==> src/rtl/joystick_cmd_scheduler.sv <==
// ---------------------------------------------------------------------------
// joystick_cmd_scheduler
//
// Turns two players' debounced joystick levels and fire pulses into a single
// valid/ready command stream for the game engine.
//   * Direction levels become auto-repeating move events: one event on press,
//     one after INIT_DELAY cycles, then one every REPEAT_PERIOD cycles.
//   * Fire pulses become fire events, rate limited by a per-player cooldown
//     that starts when the fire command is granted.
//   * Each player has a one-deep move slot and a one-deep fire slot. Fire
//     beats move within a player; players are arbitrated round-robin.
//
// Ports
//   clk           system clock, rising edge
//   rst           synchronous reset, active high
//   i_p0_dir      player 0 levels {up,down,left,right}
//   i_p0_fire     player 0 fire, one-cycle pulse
//   i_p1_dir      player 1 levels {up,down,left,right}
//   i_p1_fire     player 1 fire, one-cycle pulse
//   i_cmd_ready   engine accepts the current command
//   o_cmd_valid   command available
//   o_cmd_player  0 = player 0, 1 = player 1
//   o_cmd_code    1=up 2=down 3=left 4=right 5=fire
//   o_drop        one-cycle pulse when any fire pulse was discarded
// ---------------------------------------------------------------------------
module joystick_cmd_scheduler #(
    parameter int CNT_W         = 24,
    parameter int INIT_DELAY    = 20,
    parameter int REPEAT_PERIOD = 5,
    parameter int FIRE_COOLDOWN = 10
) (
    input  logic       clk,
    input  logic       rst,
    input  logic [3:0] i_p0_dir,
    input  logic       i_p0_fire,
    input  logic [3:0] i_p1_dir,
    input  logic       i_p1_fire,
    input  logic       i_cmd_ready,
    output logic       o_cmd_valid,
    output logic       o_cmd_player,
    output logic [2:0] o_cmd_code,
    output logic       o_drop
);

    typedef enum logic [1:0] {
        IDLE      = 2'd0,
        WAIT_INIT = 2'd1,
        REPEAT    = 2'd2
    } move_state_t;

    localparam logic [CNT_W-1:0] INIT_LOAD   = CNT_W'(INIT_DELAY - 1);
    localparam logic [CNT_W-1:0] REPEAT_LOAD = CNT_W'(REPEAT_PERIOD - 1);
    localparam logic [CNT_W-1:0] COOL_LOAD   = CNT_W'(FIRE_COOLDOWN);
    localparam logic [CNT_W-1:0] CNT_ONE     = CNT_W'(1);
    localparam logic [2:0]       CODE_NONE   = 3'd0;
    localparam logic [2:0]       CODE_FIRE   = 3'd5;

    // Highest-priority asserted direction: up > down > left > right.
    function automatic logic [2:0] dir_sel(input logic [3:0] d);
        logic [2:0] code;
        code = CODE_NONE;
        if (d[3])      code = 3'd1;
        else if (d[2]) code = 3'd2;
        else if (d[1]) code = 3'd3;
        else if (d[0]) code = 3'd4;
        return code;
    endfunction

    // Player-indexed views of the inputs.
    logic [1:0][3:0] dir;
    logic [1:0]      fire;

    assign dir  = {i_p1_dir, i_p0_dir};
    assign fire = {i_p1_fire, i_p0_fire};

    // Per-player state.
    move_state_t           move_state [2];
    logic [1:0][2:0]       cur_code;     // direction the FSM is tracking
    logic [1:0][2:0]       move_code;    // code held in the move slot
    logic [1:0][CNT_W-1:0] move_cnt;
    logic [1:0][CNT_W-1:0] fire_cnt;     // fire cooldown
    logic [1:0]            move_pend;
    logic [1:0]            fire_pend;
    logic                  last_grant;

    // Combinational decode / arbitration.
    logic [1:0][2:0] sel_code;
    logic [1:0]      cand;
    logic [1:0]      fire_acc;
    logic [1:0]      fire_drop;
    logic [1:0]      gnt_move;
    logic [1:0]      gnt_fire;
    logic            gnt_player;
    logic            load;
    logic [2:0]      gnt_code;

    always_comb begin
        for (int p = 0; p < 2; p++) begin
            sel_code[p]  = dir_sel(dir[p]);
            cand[p]      = fire_pend[p] | move_pend[p];
            // A pulse while the slot is full covers the same-cycle-as-grant
            // case too: a grant implies the slot is still full this cycle.
            fire_acc[p]  = fire[p] & ~fire_pend[p] & (fire_cnt[p] == '0);
            fire_drop[p] = fire[p] & ~fire_acc[p];
        end

        // With both players waiting, the one not served last goes first.
        gnt_player = (cand[0] & cand[1]) ? ~last_grant : cand[1];
        load       = (~o_cmd_valid | i_cmd_ready) & (|cand);
        gnt_code   = fire_pend[gnt_player] ? CODE_FIRE : move_code[gnt_player];

        gnt_fire             = '0;
        gnt_move             = '0;
        gnt_fire[gnt_player] = load & fire_pend[gnt_player];
        gnt_move[gnt_player] = load & ~fire_pend[gnt_player];
    end

    // Move FSMs. The grant clear comes first so that an event landing in the
    // same cycle re-arms the slot (set beats clear).
    always_ff @(posedge clk) begin
        if (rst) begin
            for (int p = 0; p < 2; p++) begin
                move_state[p] <= IDLE;
                cur_code[p]   <= CODE_NONE;
                move_code[p]  <= CODE_NONE;
                move_cnt[p]   <= '0;
                move_pend[p]  <= 1'b0;
            end
        end else begin
            for (int p = 0; p < 2; p++) begin
                if (gnt_move[p])
                    move_pend[p] <= 1'b0;

                if (sel_code[p] == CODE_NONE) begin
                    // Release drops any move not yet handed to the engine.
                    move_state[p] <= IDLE;
                    cur_code[p]   <= CODE_NONE;
                    move_cnt[p]   <= '0;
                    move_pend[p]  <= 1'b0;
                end else if (move_state[p] == IDLE || sel_code[p] != cur_code[p]) begin
                    // New press, or a switch to another direction.
                    move_state[p] <= WAIT_INIT;
                    cur_code[p]   <= sel_code[p];
                    move_code[p]  <= sel_code[p];
                    move_cnt[p]   <= INIT_LOAD;
                    move_pend[p]  <= 1'b1;
                end else if (move_cnt[p] != '0) begin
                    move_cnt[p] <= move_cnt[p] - CNT_ONE;
                end else begin
                    // Initial delay or repeat period expired.
                    move_state[p] <= REPEAT;
                    move_code[p]  <= cur_code[p];
                    move_cnt[p]   <= REPEAT_LOAD;
                    move_pend[p]  <= 1'b1;
                end
            end
        end
    end

    // Fire slots and cooldowns.
    always_ff @(posedge clk) begin
        if (rst) begin
            for (int p = 0; p < 2; p++) begin
                fire_pend[p] <= 1'b0;
                fire_cnt[p]  <= '0;
            end
        end else begin
            for (int p = 0; p < 2; p++) begin
                if (fire_acc[p])
                    fire_pend[p] <= 1'b1;
                else if (gnt_fire[p])
                    fire_pend[p] <= 1'b0;

                if (gnt_fire[p])
                    fire_cnt[p] <= COOL_LOAD;
                else if (fire_cnt[p] != '0)
                    fire_cnt[p] <= fire_cnt[p] - CNT_ONE;
            end
        end
    end

    // Output register and round-robin pointer. player/code only change on a
    // load, so they stay stable through a stall.
    always_ff @(posedge clk) begin
        if (rst) begin
            o_cmd_valid  <= 1'b0;
            o_cmd_player <= 1'b0;
            o_cmd_code   <= CODE_NONE;
            o_drop       <= 1'b0;
            last_grant   <= 1'b1;
        end else begin
            o_drop <= |fire_drop;
            if (load) begin
                o_cmd_valid  <= 1'b1;
                o_cmd_player <= gnt_player;
                o_cmd_code   <= gnt_code;
                last_grant   <= gnt_player;
            end else if (i_cmd_ready) begin
                o_cmd_valid <= 1'b0;
            end
        end
    end

endmodule

==> config.mk <==
export PLATFORM = ihp-sg13g2
export DESIGN_NAME = joystick_cmd_scheduler
export DESIGN_NICKNAME = d
export VERILOG_FILES = /design/src/rtl/joystick_cmd_scheduler.sv
export SDC_FILE = /design/constraint.sdc
export NUM_CORES = 1
export LEC_CHECK = 0
export BUFFER_PORTS_ARGS = -buffer_cell sg13g2_buf_4
export CAP_MARGIN = 10
export CORE_ASPECT_RATIO = 2
export CORE_UTILIZATION = 45
export CTS_CLUSTER_SIZE = 4
export DETAILED_ROUTE_END_ITERATION = 8
export PLACE_DENSITY_LB_ADDON = 0.15
export SLEW_MARGIN = 20
export SYNTH_ARGS = -nofsm -noshare
export SYNTH_HDL_FRONTEND = slang
export SYNTH_SLANG_ARGS = --single-unit
export TNS_END_PERCENT = 100
==> constraint.sdc <==
create_clock -name clk -period 4.38 [get_ports clk]
set_input_delay 1.314 -clock clk [delete_from_list [all_inputs] [get_ports clk]]
set_output_delay 1.314 -clock clk [all_outputs]
set_load 0.01 [all_outputs]
==> run metrics, run 1 <==
max_cap viols=0; post-synth top area share=55.4%; worst-margin pin slew=0.451 ns; Crit Path Max Fanout=8; post-route insts no fill=796; CTS resizes=0; IO buf count=18; vias in the first global route=4,559; Yosys cell types=35; TritonCTS clock tree=done; Crit path max-delay family=simple AND/OR/NAND/NOR gates; R2R Setup Slk=2.44 ns; hold path start=move_cnt[23]; WL Metal3=5.65 mm; failing checks=max-fanout violations; Worst EP required=4.61 ns; Antenna Cells=0; Residual DRC=0; power density cells=290 mW/mm^2; H-tree levels=5; routed wl Metal4=246 um; global-route wire length before repair=27.4 mm; Worst R2R Start=move_cnt[33]; vias per cell=5.60; placed instance count=742; worst vdd ir=3.50 mV; Die W=145 um; min cycle time layout=2.54 ns; CP most frequent cell=buf_1; dominant synthesized flop cell=dfrbpq_1; maximum clock insertion buffer count=3; CTS buffer count=49; # nets final=806; kind of critical path=input port to register; HP Class=register to register; RSZ-0062 raised after global routing=false; Yosys top cell by area=dfrbpq_1; largest net degree at the start of global routing=17; Lkg Pwr=723 nW; Hold Path Stages=2; TritonCTS Sinks=123; placed wire-length estimate=12.1 mm; WL final=16.2 mm; post-route ant nets=0; Post-CTS Setup Bufs=0; Pre-antenna DRT Iters=6; WL/cell=20.4 um; Area growth, synth to finish=22.3%; Critical path buffers and inverters=3; pins over their slew limit=0; crit start category=input port; GRT Total Usage=6.35%; Initial Utilization=46.2%; Critical Path End Type=register; r2r endpoint=move_cnt[42]; clk root buf=buf_8; share of cells above drive strength 1=9.42%; Worst Hold End=move_cnt[23]; max-fanout violation count=1; row count=57; tap cells=0; IO Count=19; later-pin clock latency in the skew report=0.36 ns; Die Ht=255 um; final setup vio count=0; Post-Syn Instances=619; DR vias=4,456; Clock Pin Slew Worst Setup and Hold Paths=0.02 ns; number of hold buffers added after CTS=0; Worst Skew=0.00607 ns; initial antenna violation count=0; critical path arrival=2.77 ns; routability cong.=0.473; die area=0.0370 mm^2; initial DRC count=217; Metal2 wire length=10.3 mm; Mapped Avg Cell Area=17.6 um^2; Rel. slew slack=82.0%; core footprint=0.0236 mm^2; FF+latch count, synth=123; register area share after synthesis=55.4%; commonest cells in the netlist=dfrbpq_1 (123), nor2_1 (84), a21oi_1 (56); Worst path slowest cell=a221oi_1; post-synthesis cell area=0.0109 mm^2; Peak Freq=0.394 GHz; ranking of synthesized cells by area=dfrbpq_1 (55%), nor2_1 (5.6%), a21oi_1 (4.7%), o21ai_1 (3.8%), xor2_1 (3.2%); critical-path cell list=buf_4 > or2_1 > a21o_1 > a221oi_1 > nand3_1 > nand2b_1 > buf_1 > buf_1 > a21oi_1; fin crit share=58.0%; Yosys warning count=1; Sum Neg Setup Slack=0 ns; most frequent cell after synthesis=dfrbpq_1; total grt overflow=0; status=complete, but fails checks; r2r worst-path depth=7; CP peak stage delay=0.25 ns; final hold viol count=0
[worst max path at each step]
stage / start / slack (ns) / endpoint / depth (start not counted)
global route: i_p1_dir[1] / 1.74 / move_cnt[39] / 9
global placement: i_p1_dir[1] / 1.55 / move_cnt[39] / 9
floorplan: i_p1_dir[1] / 1.98 / move_cnt[44] / 8
finish: i_p1_dir[1] / 1.84 / move_cnt[39] / 9
CTS: i_p1_dir[1] / 1.86 / move_cnt[39] / 9
detailed placement: i_p1_dir[1] / 1.48 / move_cnt[39] / 9
[report_power, final]
group / total, mW / switching (mW) / internal [mW]
Combinational: 0.589 / 0.337 / 0.252
Sequential: 1.77 / 0.0666 / 1.70
Clock: 1.50 / 0.421 / 1.08
Total: 3.86 / 0.824 / 3.04
[sequential cells by signal (all words and copies together), names as in the netlist, 2 cells and up]
signal      cells
o_cmd_code      3
cur_code        6
move_code       6
move_cnt       48
move_state      4
fire_pend       2
move_pend       2
fire_cnt       48
[cell families after synthesis]
logic type / Yosys count / synth area share (%)
other cells: 1 / 0.0667
simple gates: 277 / 23.3
mux: 7 / 1.17
xor+xnor: 47 / 6.27
buf+inv: 54 / 4.37
compound gates: 110 / 9.50
flops: 123 / 55.4
[final cells by class]
class / instances / area [um^2]
Clock inverter: 5 / 27.2
Fill cell: 1265 / 10300
Clock buffer: 49 / 1500
Timing Repair Buffer: 32 / 363
Tie cell: 123 / 893
Multi-Input combinational cell: 441 / 4370
Sequential cell: 123 / 6030
Inverter: 23 / 125
[per-layer routing]
metal   part of all wire, %  global-route usage (%)  vias up
Metal1                    -                       -     2455
Metal2                   64                    18.9     1942
Metal3                   35                    7.90       57
Metal4                  1.5                  0.0124        2
Metal5                0.080                       0        -
[worst min-delay path, cell delays in order, from the launching register on]
cell and delay [ns]:
dfrbpq_1 0.17, inv_1 0.03, nor3_1 0.03
[cells in the final DEF, fill, tap and decap left out, types with 17 or more instances in the layout]
| cell type | Yosys | routed |
|---|---|---|
| nor3_1 | 32 | 32 |
| nand2_1 | 28 | 28 |
| nand2b_1 | 17 | 17 |
| tiehi | 1 | 123 |
| nor2_1 | 84 | 84 |
| buf_4 | 2 | 18 |
| a21oi_1 | 56 | 56 |
| buf_8 | 4 | 33 |
| xor2_1 | 24 | 24 |
| nor2b_1 | 21 | 21 |
| o21ai_1 | 46 | 46 |
| xnor2_1 | 23 | 23 |
| inv_1 | 23 | 28 |
| dfrbpq_1 | 123 | 123 |
[metrics by stage]
stage	setup WS, ns	hold slack [ns]	area, um^2	utilization (%)	power, mW
global placement	1.55	0.267	11800	50.0	2.36
finish	1.84	0.273	13300	56.5	3.86
global route	1.74	0.301	13300	56.5	4.03
detailed placement	1.48	0.274	11800	50.0	2.37
CTS	1.86	0.280	13300	56.5	3.89
floorplan	1.98	0.254	11800	-	2.25
(Power assumes the default switching activity.)
==> inputs of run 2 (changes only) <==
- clock period: 4.38 -> 2.3 ns (I/O delays scaled with it)
==> run 2 against run 1 <==
The flow still finishes with violations (max-fanout violations); non-clock buffer count up 6; wire length grew 2.5%; hold slack improved by 0.0037 ns; first-iteration DRC count fell by 12%; sequential share of layout area decreased by 0.15 points; clock skew about the same; total power rose by 91%; worst setup slack lost 1.2 ns; flip-flop and latch count unchanged; largest cell class unchanged; largest power group unchanged.
==> run metrics, run 2 (synthesized netlist as in run 1, its figures left out) <==
CP peak stage delay=0.25 ns (about the same); Critical Path End Type=register; post-route ant nets=0 (unchanged); max-fanout violation count=1 (unchanged); Rel. slew slack=85.2% (+3.2 points); Worst Skew=0.00582 ns (-0.000244 ns); vias per cell=5.55 (-0.81%); status=complete, but fails checks; share of cells above drive strength 1=9.35% (-0.070 points); H-tree levels=5 (unchanged); IO Count=19 (unchanged); initial antenna violation count=0 (unchanged); worst-margin pin slew=0.370 ns (-0.0811 ns); power density cells=553 mW/mm^2 (+90%); Metal3 Use GR=8.32% (+0.41 points); Net Sw Frac=21.5% (+0.19 points); Residual DRC=0 (unchanged); pins over their slew limit=0 (unchanged); total grt overflow=0 (unchanged); DP Area=0.0118 mm^2 (+0.37%); clk root buf=buf_8; Antenna Cells=0 (unchanged); critical path arrival=1.88 ns (-0.89 ns); tap cells=0 (unchanged); Comb pwr share=15.4% (+0.2 points); initial DRC count=191 (-12%); TritonCTS clock tree=done; routability cong.=0.470 (-0.49%); number of hold buffers added after CTS=0 (unchanged); internal power=5.79 mW (+91%); Lkg Pwr=717 nW (-0.79%); row count=57 (unchanged); later-pin clock latency in the skew report=0.36 ns (about the same); min cycle time layout=1.65 ns; final instance area=0.0134 mm^2 (+0.33%); critical-path cell list=buf_4 > or2_1 > a21o_1 > a221oi_1 > nand3_1 > nand2b_1 > buf_1 > a21oi_1; WL/cell=20.7 um (+1.8%); kind of critical path=input port to register; die area=0.0370 mm^2 (unchanged); Worst EP required=2.53 ns (-2.08 ns); Sw Pwr=1.59 mW (+93%); Seq pwr share=45.8% (about the same); # nets final=812 (+0.74%); GR Util Metal2=19.2% (+0.27 points); Die Ht=255 um (unchanged); Clock Pin Slew Worst Setup and Hold Paths=0.02 ns (about the same); placed wire-length estimate=12.3 mm (+1.0%); crit start category=input port; final setup vio count=0 (unchanged); Die W=145 um (unchanged); final hold viol count=0 (unchanged); Sum Neg Setup Slack=0 ns (unchanged); vias in the first global route=4,584 (+0.55%); maximum clock insertion buffer count=3 (unchanged); GR peak layer=Metal2; fin crit share=71.7%; WL final=16.6 mm (+2.5%); IO buf count=18 (unchanged); Pre-antenna DRT Iters=4 (-2); CTS resizes=0 (unchanged); max_cap viols=0 (unchanged); Peak Freq=0.606 GHz; Post-CTS Setup Bufs=0 (unchanged); Initial Utilization=46.2% (unchanged); Largest regs=fire_cnt (48), move_cnt (48); FILL cells=1,284 (+1.5%); DR vias=4,453 (-0.067%); core footprint=0.0236 mm^2 (unchanged); Area growth, synth to finish=22.7%; most frequent cells in the layout=dfrbpq_1 (123), tiehi (123), nor2_1 (84), a21oi_1 (56), o21ai_1 (46); worst vdd ir=5.49 mV (+57%); global-route wire length before repair=28.1 mm (+2.4%); HP Class=register to register; grt Metal4 use=0% (-0.012 points); RSZ-0062 raised after global routing=false; TritonCTS Sinks=123 (unchanged); CTS buffer count=49 (unchanged); GRT Total Usage=6.53% (+0.17 points); Crit Path Max Fanout=8 (unchanged); largest net degree at the start of global routing=17 (unchanged); Clock power frac=38.9% (about the same); failing checks=max-fanout violations; Worst path slowest cell=a221oi_1
run 2: changes by cell type in the layout (fill, tap and decap cells not counted), sizes merged:
cell,change
buf,+6
run 2: stage by stage:
step           utilization, %  cells  power [mW]  hold slack, ns  setup WS [ns]
4_1_cts                  56.6    802        7.42           0.278          0.665
3_5_place_dp             50.1    748        4.52           0.269          0.289
2_1_floorplan               -    741        4.28           0.254          0.520
6_report                 56.6    802        7.38           0.276          0.650
3_3_place_gp             50.1    748        4.49           0.268          0.362
5_1_grt                  56.6    802        7.69           0.291          0.496
run 2: routing by layer:
metal   vias to the layer above  wire length (um)
Metal1                     2470                 -
Metal2                     1939             10500
Metal3                       44              5850
Metal4                        0               215
Metal5                        -                 0
run 2: cell type report:
type / instances / area [um^2] / share of cell area [%]
Multi-Input combinational cell: 441 / 4370 / 32.8
Sequential cell: 123 / 6030 / 45.1
Tie cell: 123 / 893 / 6.68
Timing Repair Buffer: 38 / 406 / 3.04
Clock buffer: 49 / 1500 / 11.3
Clock inverter: 5 / 27.2 / 0.204
Inverter: 23 / 125 / 0.937
run 2: worst paths after layout:
check,slack [ns],startpoint,depth (start not counted),to
max,0.65,i_p1_dir[1],8,move_cnt[41]
min,0.28,move_cnt[47],2,move_cnt[47]
max reg2reg,0.69,fire_cnt[37],6,fire_cnt[27]
min reg2reg,0.28,move_cnt[47],2,move_cnt[47]
run 2: power groups by stage:
stage / clock [mW] / sequential [mW] / combinational [mW]
floorplan: 0 / 3.36 / 0.928
CTS: 2.91 / 3.38 / 1.14
global placement: 0 / 3.39 / 1.10
global route: 3.01 / 3.40 / 1.27
finish: 2.87 / 3.38 / 1.13
detailed placement: 0 / 3.40 / 1.12
run 2: critical path: cells and delay by family:
kind                   cells  cell delay, ns
AO/OA/AOI/OAI              3            0.48
AND/OR/NAND/NOR            3            0.46
buffers and inverters      2            0.24
==> inputs of run 3 (changes only) <==
- ABC_AREA: default -> 1
- clock period: 2.3 -> 1.5 ns (I/O delays scaled with it)
==> run 3 against run 2 <==
Clock-buffer cell count rose by 2; the run ends with max-fanout violations, negative setup slack unresolved; synthesized cell count is 1.8% higher; via count increased by 32%; worst setup slack got worse by 1.2 ns; critical path depth up 13; total power up 98%; utilization rose by 17 points; die area down 3.1%; combinational power rose to 4.0 times the previous value.
==> run metrics, run 3 <==
most frequent cell after synthesis=dfrbpq_1; Post-Syn Instances=630 (+1.8%); global-route wire length before repair=37.7 mm (+34%); r2r endpoint=o_drop; FILL cells=1,010 (-21%); RSZ-0062 raised after global routing=true; core footprint=0.0228 mm^2 (-3.5%); Worst Slack Setup Final=-0.560 ns (-1.21 ns); die area=0.0358 mm^2 (-3.1%); total grt overflow=0 (unchanged); critical path arrival=2.29 ns (+0.41 ns); TritonCTS clock tree=done; r2r worst-path depth=21 (+15); Die Ht=251 um (-1.7%); Antenna Cells=0 (unchanged); max_cap viols=0 (unchanged); Mapped Avg Cell Area=16.6 um^2 (-5.5%); Worst EP required=1.73 ns (-0.80 ns); vias in the first global route=6,166 (+35%); Die W=143 um (-1.5%); H-tree levels=5 (unchanged); Yosys cell types=30 (-14%); fin crit share=137%; post-synth top area share=57.6% (+2.2 points); later-pin clock latency in the skew report=0.37 ns (about the same); status=complete, but fails checks; worst hold slack=0.264 ns (-0.0122 ns); Peak Freq=0.486 GHz; initial DRC count=255 (+34%); worst vdd ir=26.7 mV (+390%); # nets final=1,189 (+46%); clk root buf=buf_8; WL/cell=18.4 um (-11%); most common cell after layout, fill and taps aside=buf_1; Initial Utilization=46.0% (-0.18 points); Largest regs=fire_cnt (48), move_cnt (48); Pre-antenna DRT Iters=4 (unchanged); Final Util=73.4% (+17 points); vias per cell=4.97 (-10%); commonest cells in the netlist=dfrbpq_1 (123), nand2_1 (100), a21oi_1 (82); most frequent cells in the layout=buf_1 (335), tiehi (123), dfrbpq_1 (116), inv_1 (74), nand2_1 (68); largest net degree at the start of global routing=17 (unchanged); initial antenna violation count=0 (unchanged); HP Class=input port to register; max-fanout violation count=1 (unchanged); min cycle time layout=2.06 ns; Area growth, synth to finish=59.6%; number of hold buffers added after CTS=0 (unchanged); post-route ant nets=0 (unchanged); dominant synthesized flop cell=dfrbpq_1; failing checks=max-fanout violations, negative setup slack; critical path startpoint=fire_cnt[0]; WL final=21.7 mm (+31%); Power, Total=14.6 mW (+98%); final setup vio count=109 (+109); Worst Skew=0.00934 ns (+0.00351 ns); GRT Total Usage=9.17% (+2.6 points); TritonCTS Sinks=123 (unchanged); final hold viol count=0 (unchanged); Residual DRC=0 (unchanged); IO Count=19 (unchanged); CTS buffer count=49 (unchanged); ranking of synthesized cells by area=dfrbpq_1 (58%), a21oi_1 (7.1%), nand2_1 (6.9%), inv_1 (4.0%), nor2_1 (3.2%); IO buf count=18 (unchanged); DR vias=5,875 (+32%); share of cells above drive strength 1=24.7% (+15 points); tap cells=0 (unchanged); R2R Setup Slk=-0.56 ns (-1.25 ns); Sum Neg Setup Slack=-45.66 ns (-45.66 ns); pins over their slew limit=0 (unchanged); Yosys top cell by area=dfrbpq_1; worst-margin pin slew=0.257 ns (-0.112 ns); power density cells=875 mW/mm^2 (+58%); placed wire-length estimate=11.9 mm (-3.1%); Lkg Pwr=504 nW (-30%); Worst Setup EP=o_drop; Yosys warning count=1 (unchanged); maximum clock insertion buffer count=3 (unchanged); register area share after synthesis=57.6% (+2.2 points); kind of critical path=register to register; crit start category=register; post-synthesis cell area=0.0105 mm^2 (-3.9%); Critical Path End Type=register; Worst R2R Start=fire_cnt[0]; row count=56 (-1.8%); Rel. slew slack=89.7% (+4.5 points); routability cong.=0.474 (+0.77%); Crit Path Max Fanout=3 (-5); FF+latch count, synth=123 (unchanged); Clock Pin Slew Worst Setup and Hold Paths=0.02 ns (about the same)
[run 3: worst min path at each step]
stage / from / endpoint / depth (start not counted)
2_1_floorplan: fire_cnt[0] / fire_cnt[0] / 1
3_3_place_gp: move_cnt[23] / move_cnt[23] / 1
3_5_place_dp: move_cnt[23] / move_cnt[23] / 1
4_1_cts: i_p1_fire / fire_pend[1] / 3
5_1_grt: rst / move_code[4] / 2
6_report: i_p1_fire / fire_pend[1] / 3
[run 3: report_power, final]
part	internal [mW]	switching [mW]
logic	2.36	2.21
clock network	3.18	1.26
registers	5.34	0.258
[run 3: final cells by class]
type                       instances  area [um^2]  area share (%)
clock inverter                     5         27.2           0.163
multi-input combinational        413         4510            27.0
clock buffer                      51         1520            9.09
inverter                          79          452            2.71
timing repair buffer             387         3260            19.5
tie                              123          893            5.35
sequential                       123         6040            36.2
[run 3: per-layer routing]
metal	vias to the layer above	wire [um]	GRT usage, %
Metal1	3122	-	-
Metal2	2587	13200	26.5
Metal3	164	7450	11.1
Metal4	2	1080	0.741
Metal5	-	7	0
[run 3: per-stage QoR]
| step | setup WS [ns] | cells | area (um^2) |
|---|---|---|---|
| detailed placement | -0.363 | 908 | 12900 |
| finish | -0.560 | 1181 | 16700 |
| CTS | -0.349 | 1190 | 16500 |
| global route | -0.699 | 1181 | 16700 |
| global placement | -0.336 | 908 | 12900 |
| floorplan | -0.465 | 752 | 11700 |
[run 3: what timing repair did]
item,in CTS,in global routing
gates resized for setup,86,52
endpoints found under the hold margin,0,0
pin swaps,27,32
setup endpoints to repair,109,109
setup buffers,242,40
[run 3: critical path, stage by stage, from the launching register on]
cell      delay [ns]
dfrbpq_2        0.19
nor2_2          0.08
nand2b_2        0.07
nor2_2          0.08
nand2b_2        0.07
nor2_2          0.10
nand2b_1        0.13
nor2_2          0.10
nand2b_2        0.07
nor2_2          0.08
nand2_2         0.06
nor2_2          0.08
nand2_2         0.07
nor2_2          0.07
nand2_2         0.06
nor2_2          0.07
nand2b_2        0.06
nor3_2          0.12
buf_2           0.12
nand3_1         0.11
nand2_1         0.07
a21oi_2         0.07
[run 3: kinds of logic (layout without fill, tap and decap cells)]
logic type / after synthesis / count (layout) / synth area share, %
and+or+nand+nor: 273 / 273 / 22.8
xor gates and xnor gates: 31 / 31 / 4.30
AOI/OAI and AO/OA: 109 / 109 / 9.76
other: 1 / 123 / 0.0694
DFF: 123 / 123 / 57.6
buffers and inverters: 93 / 522 / 5.44
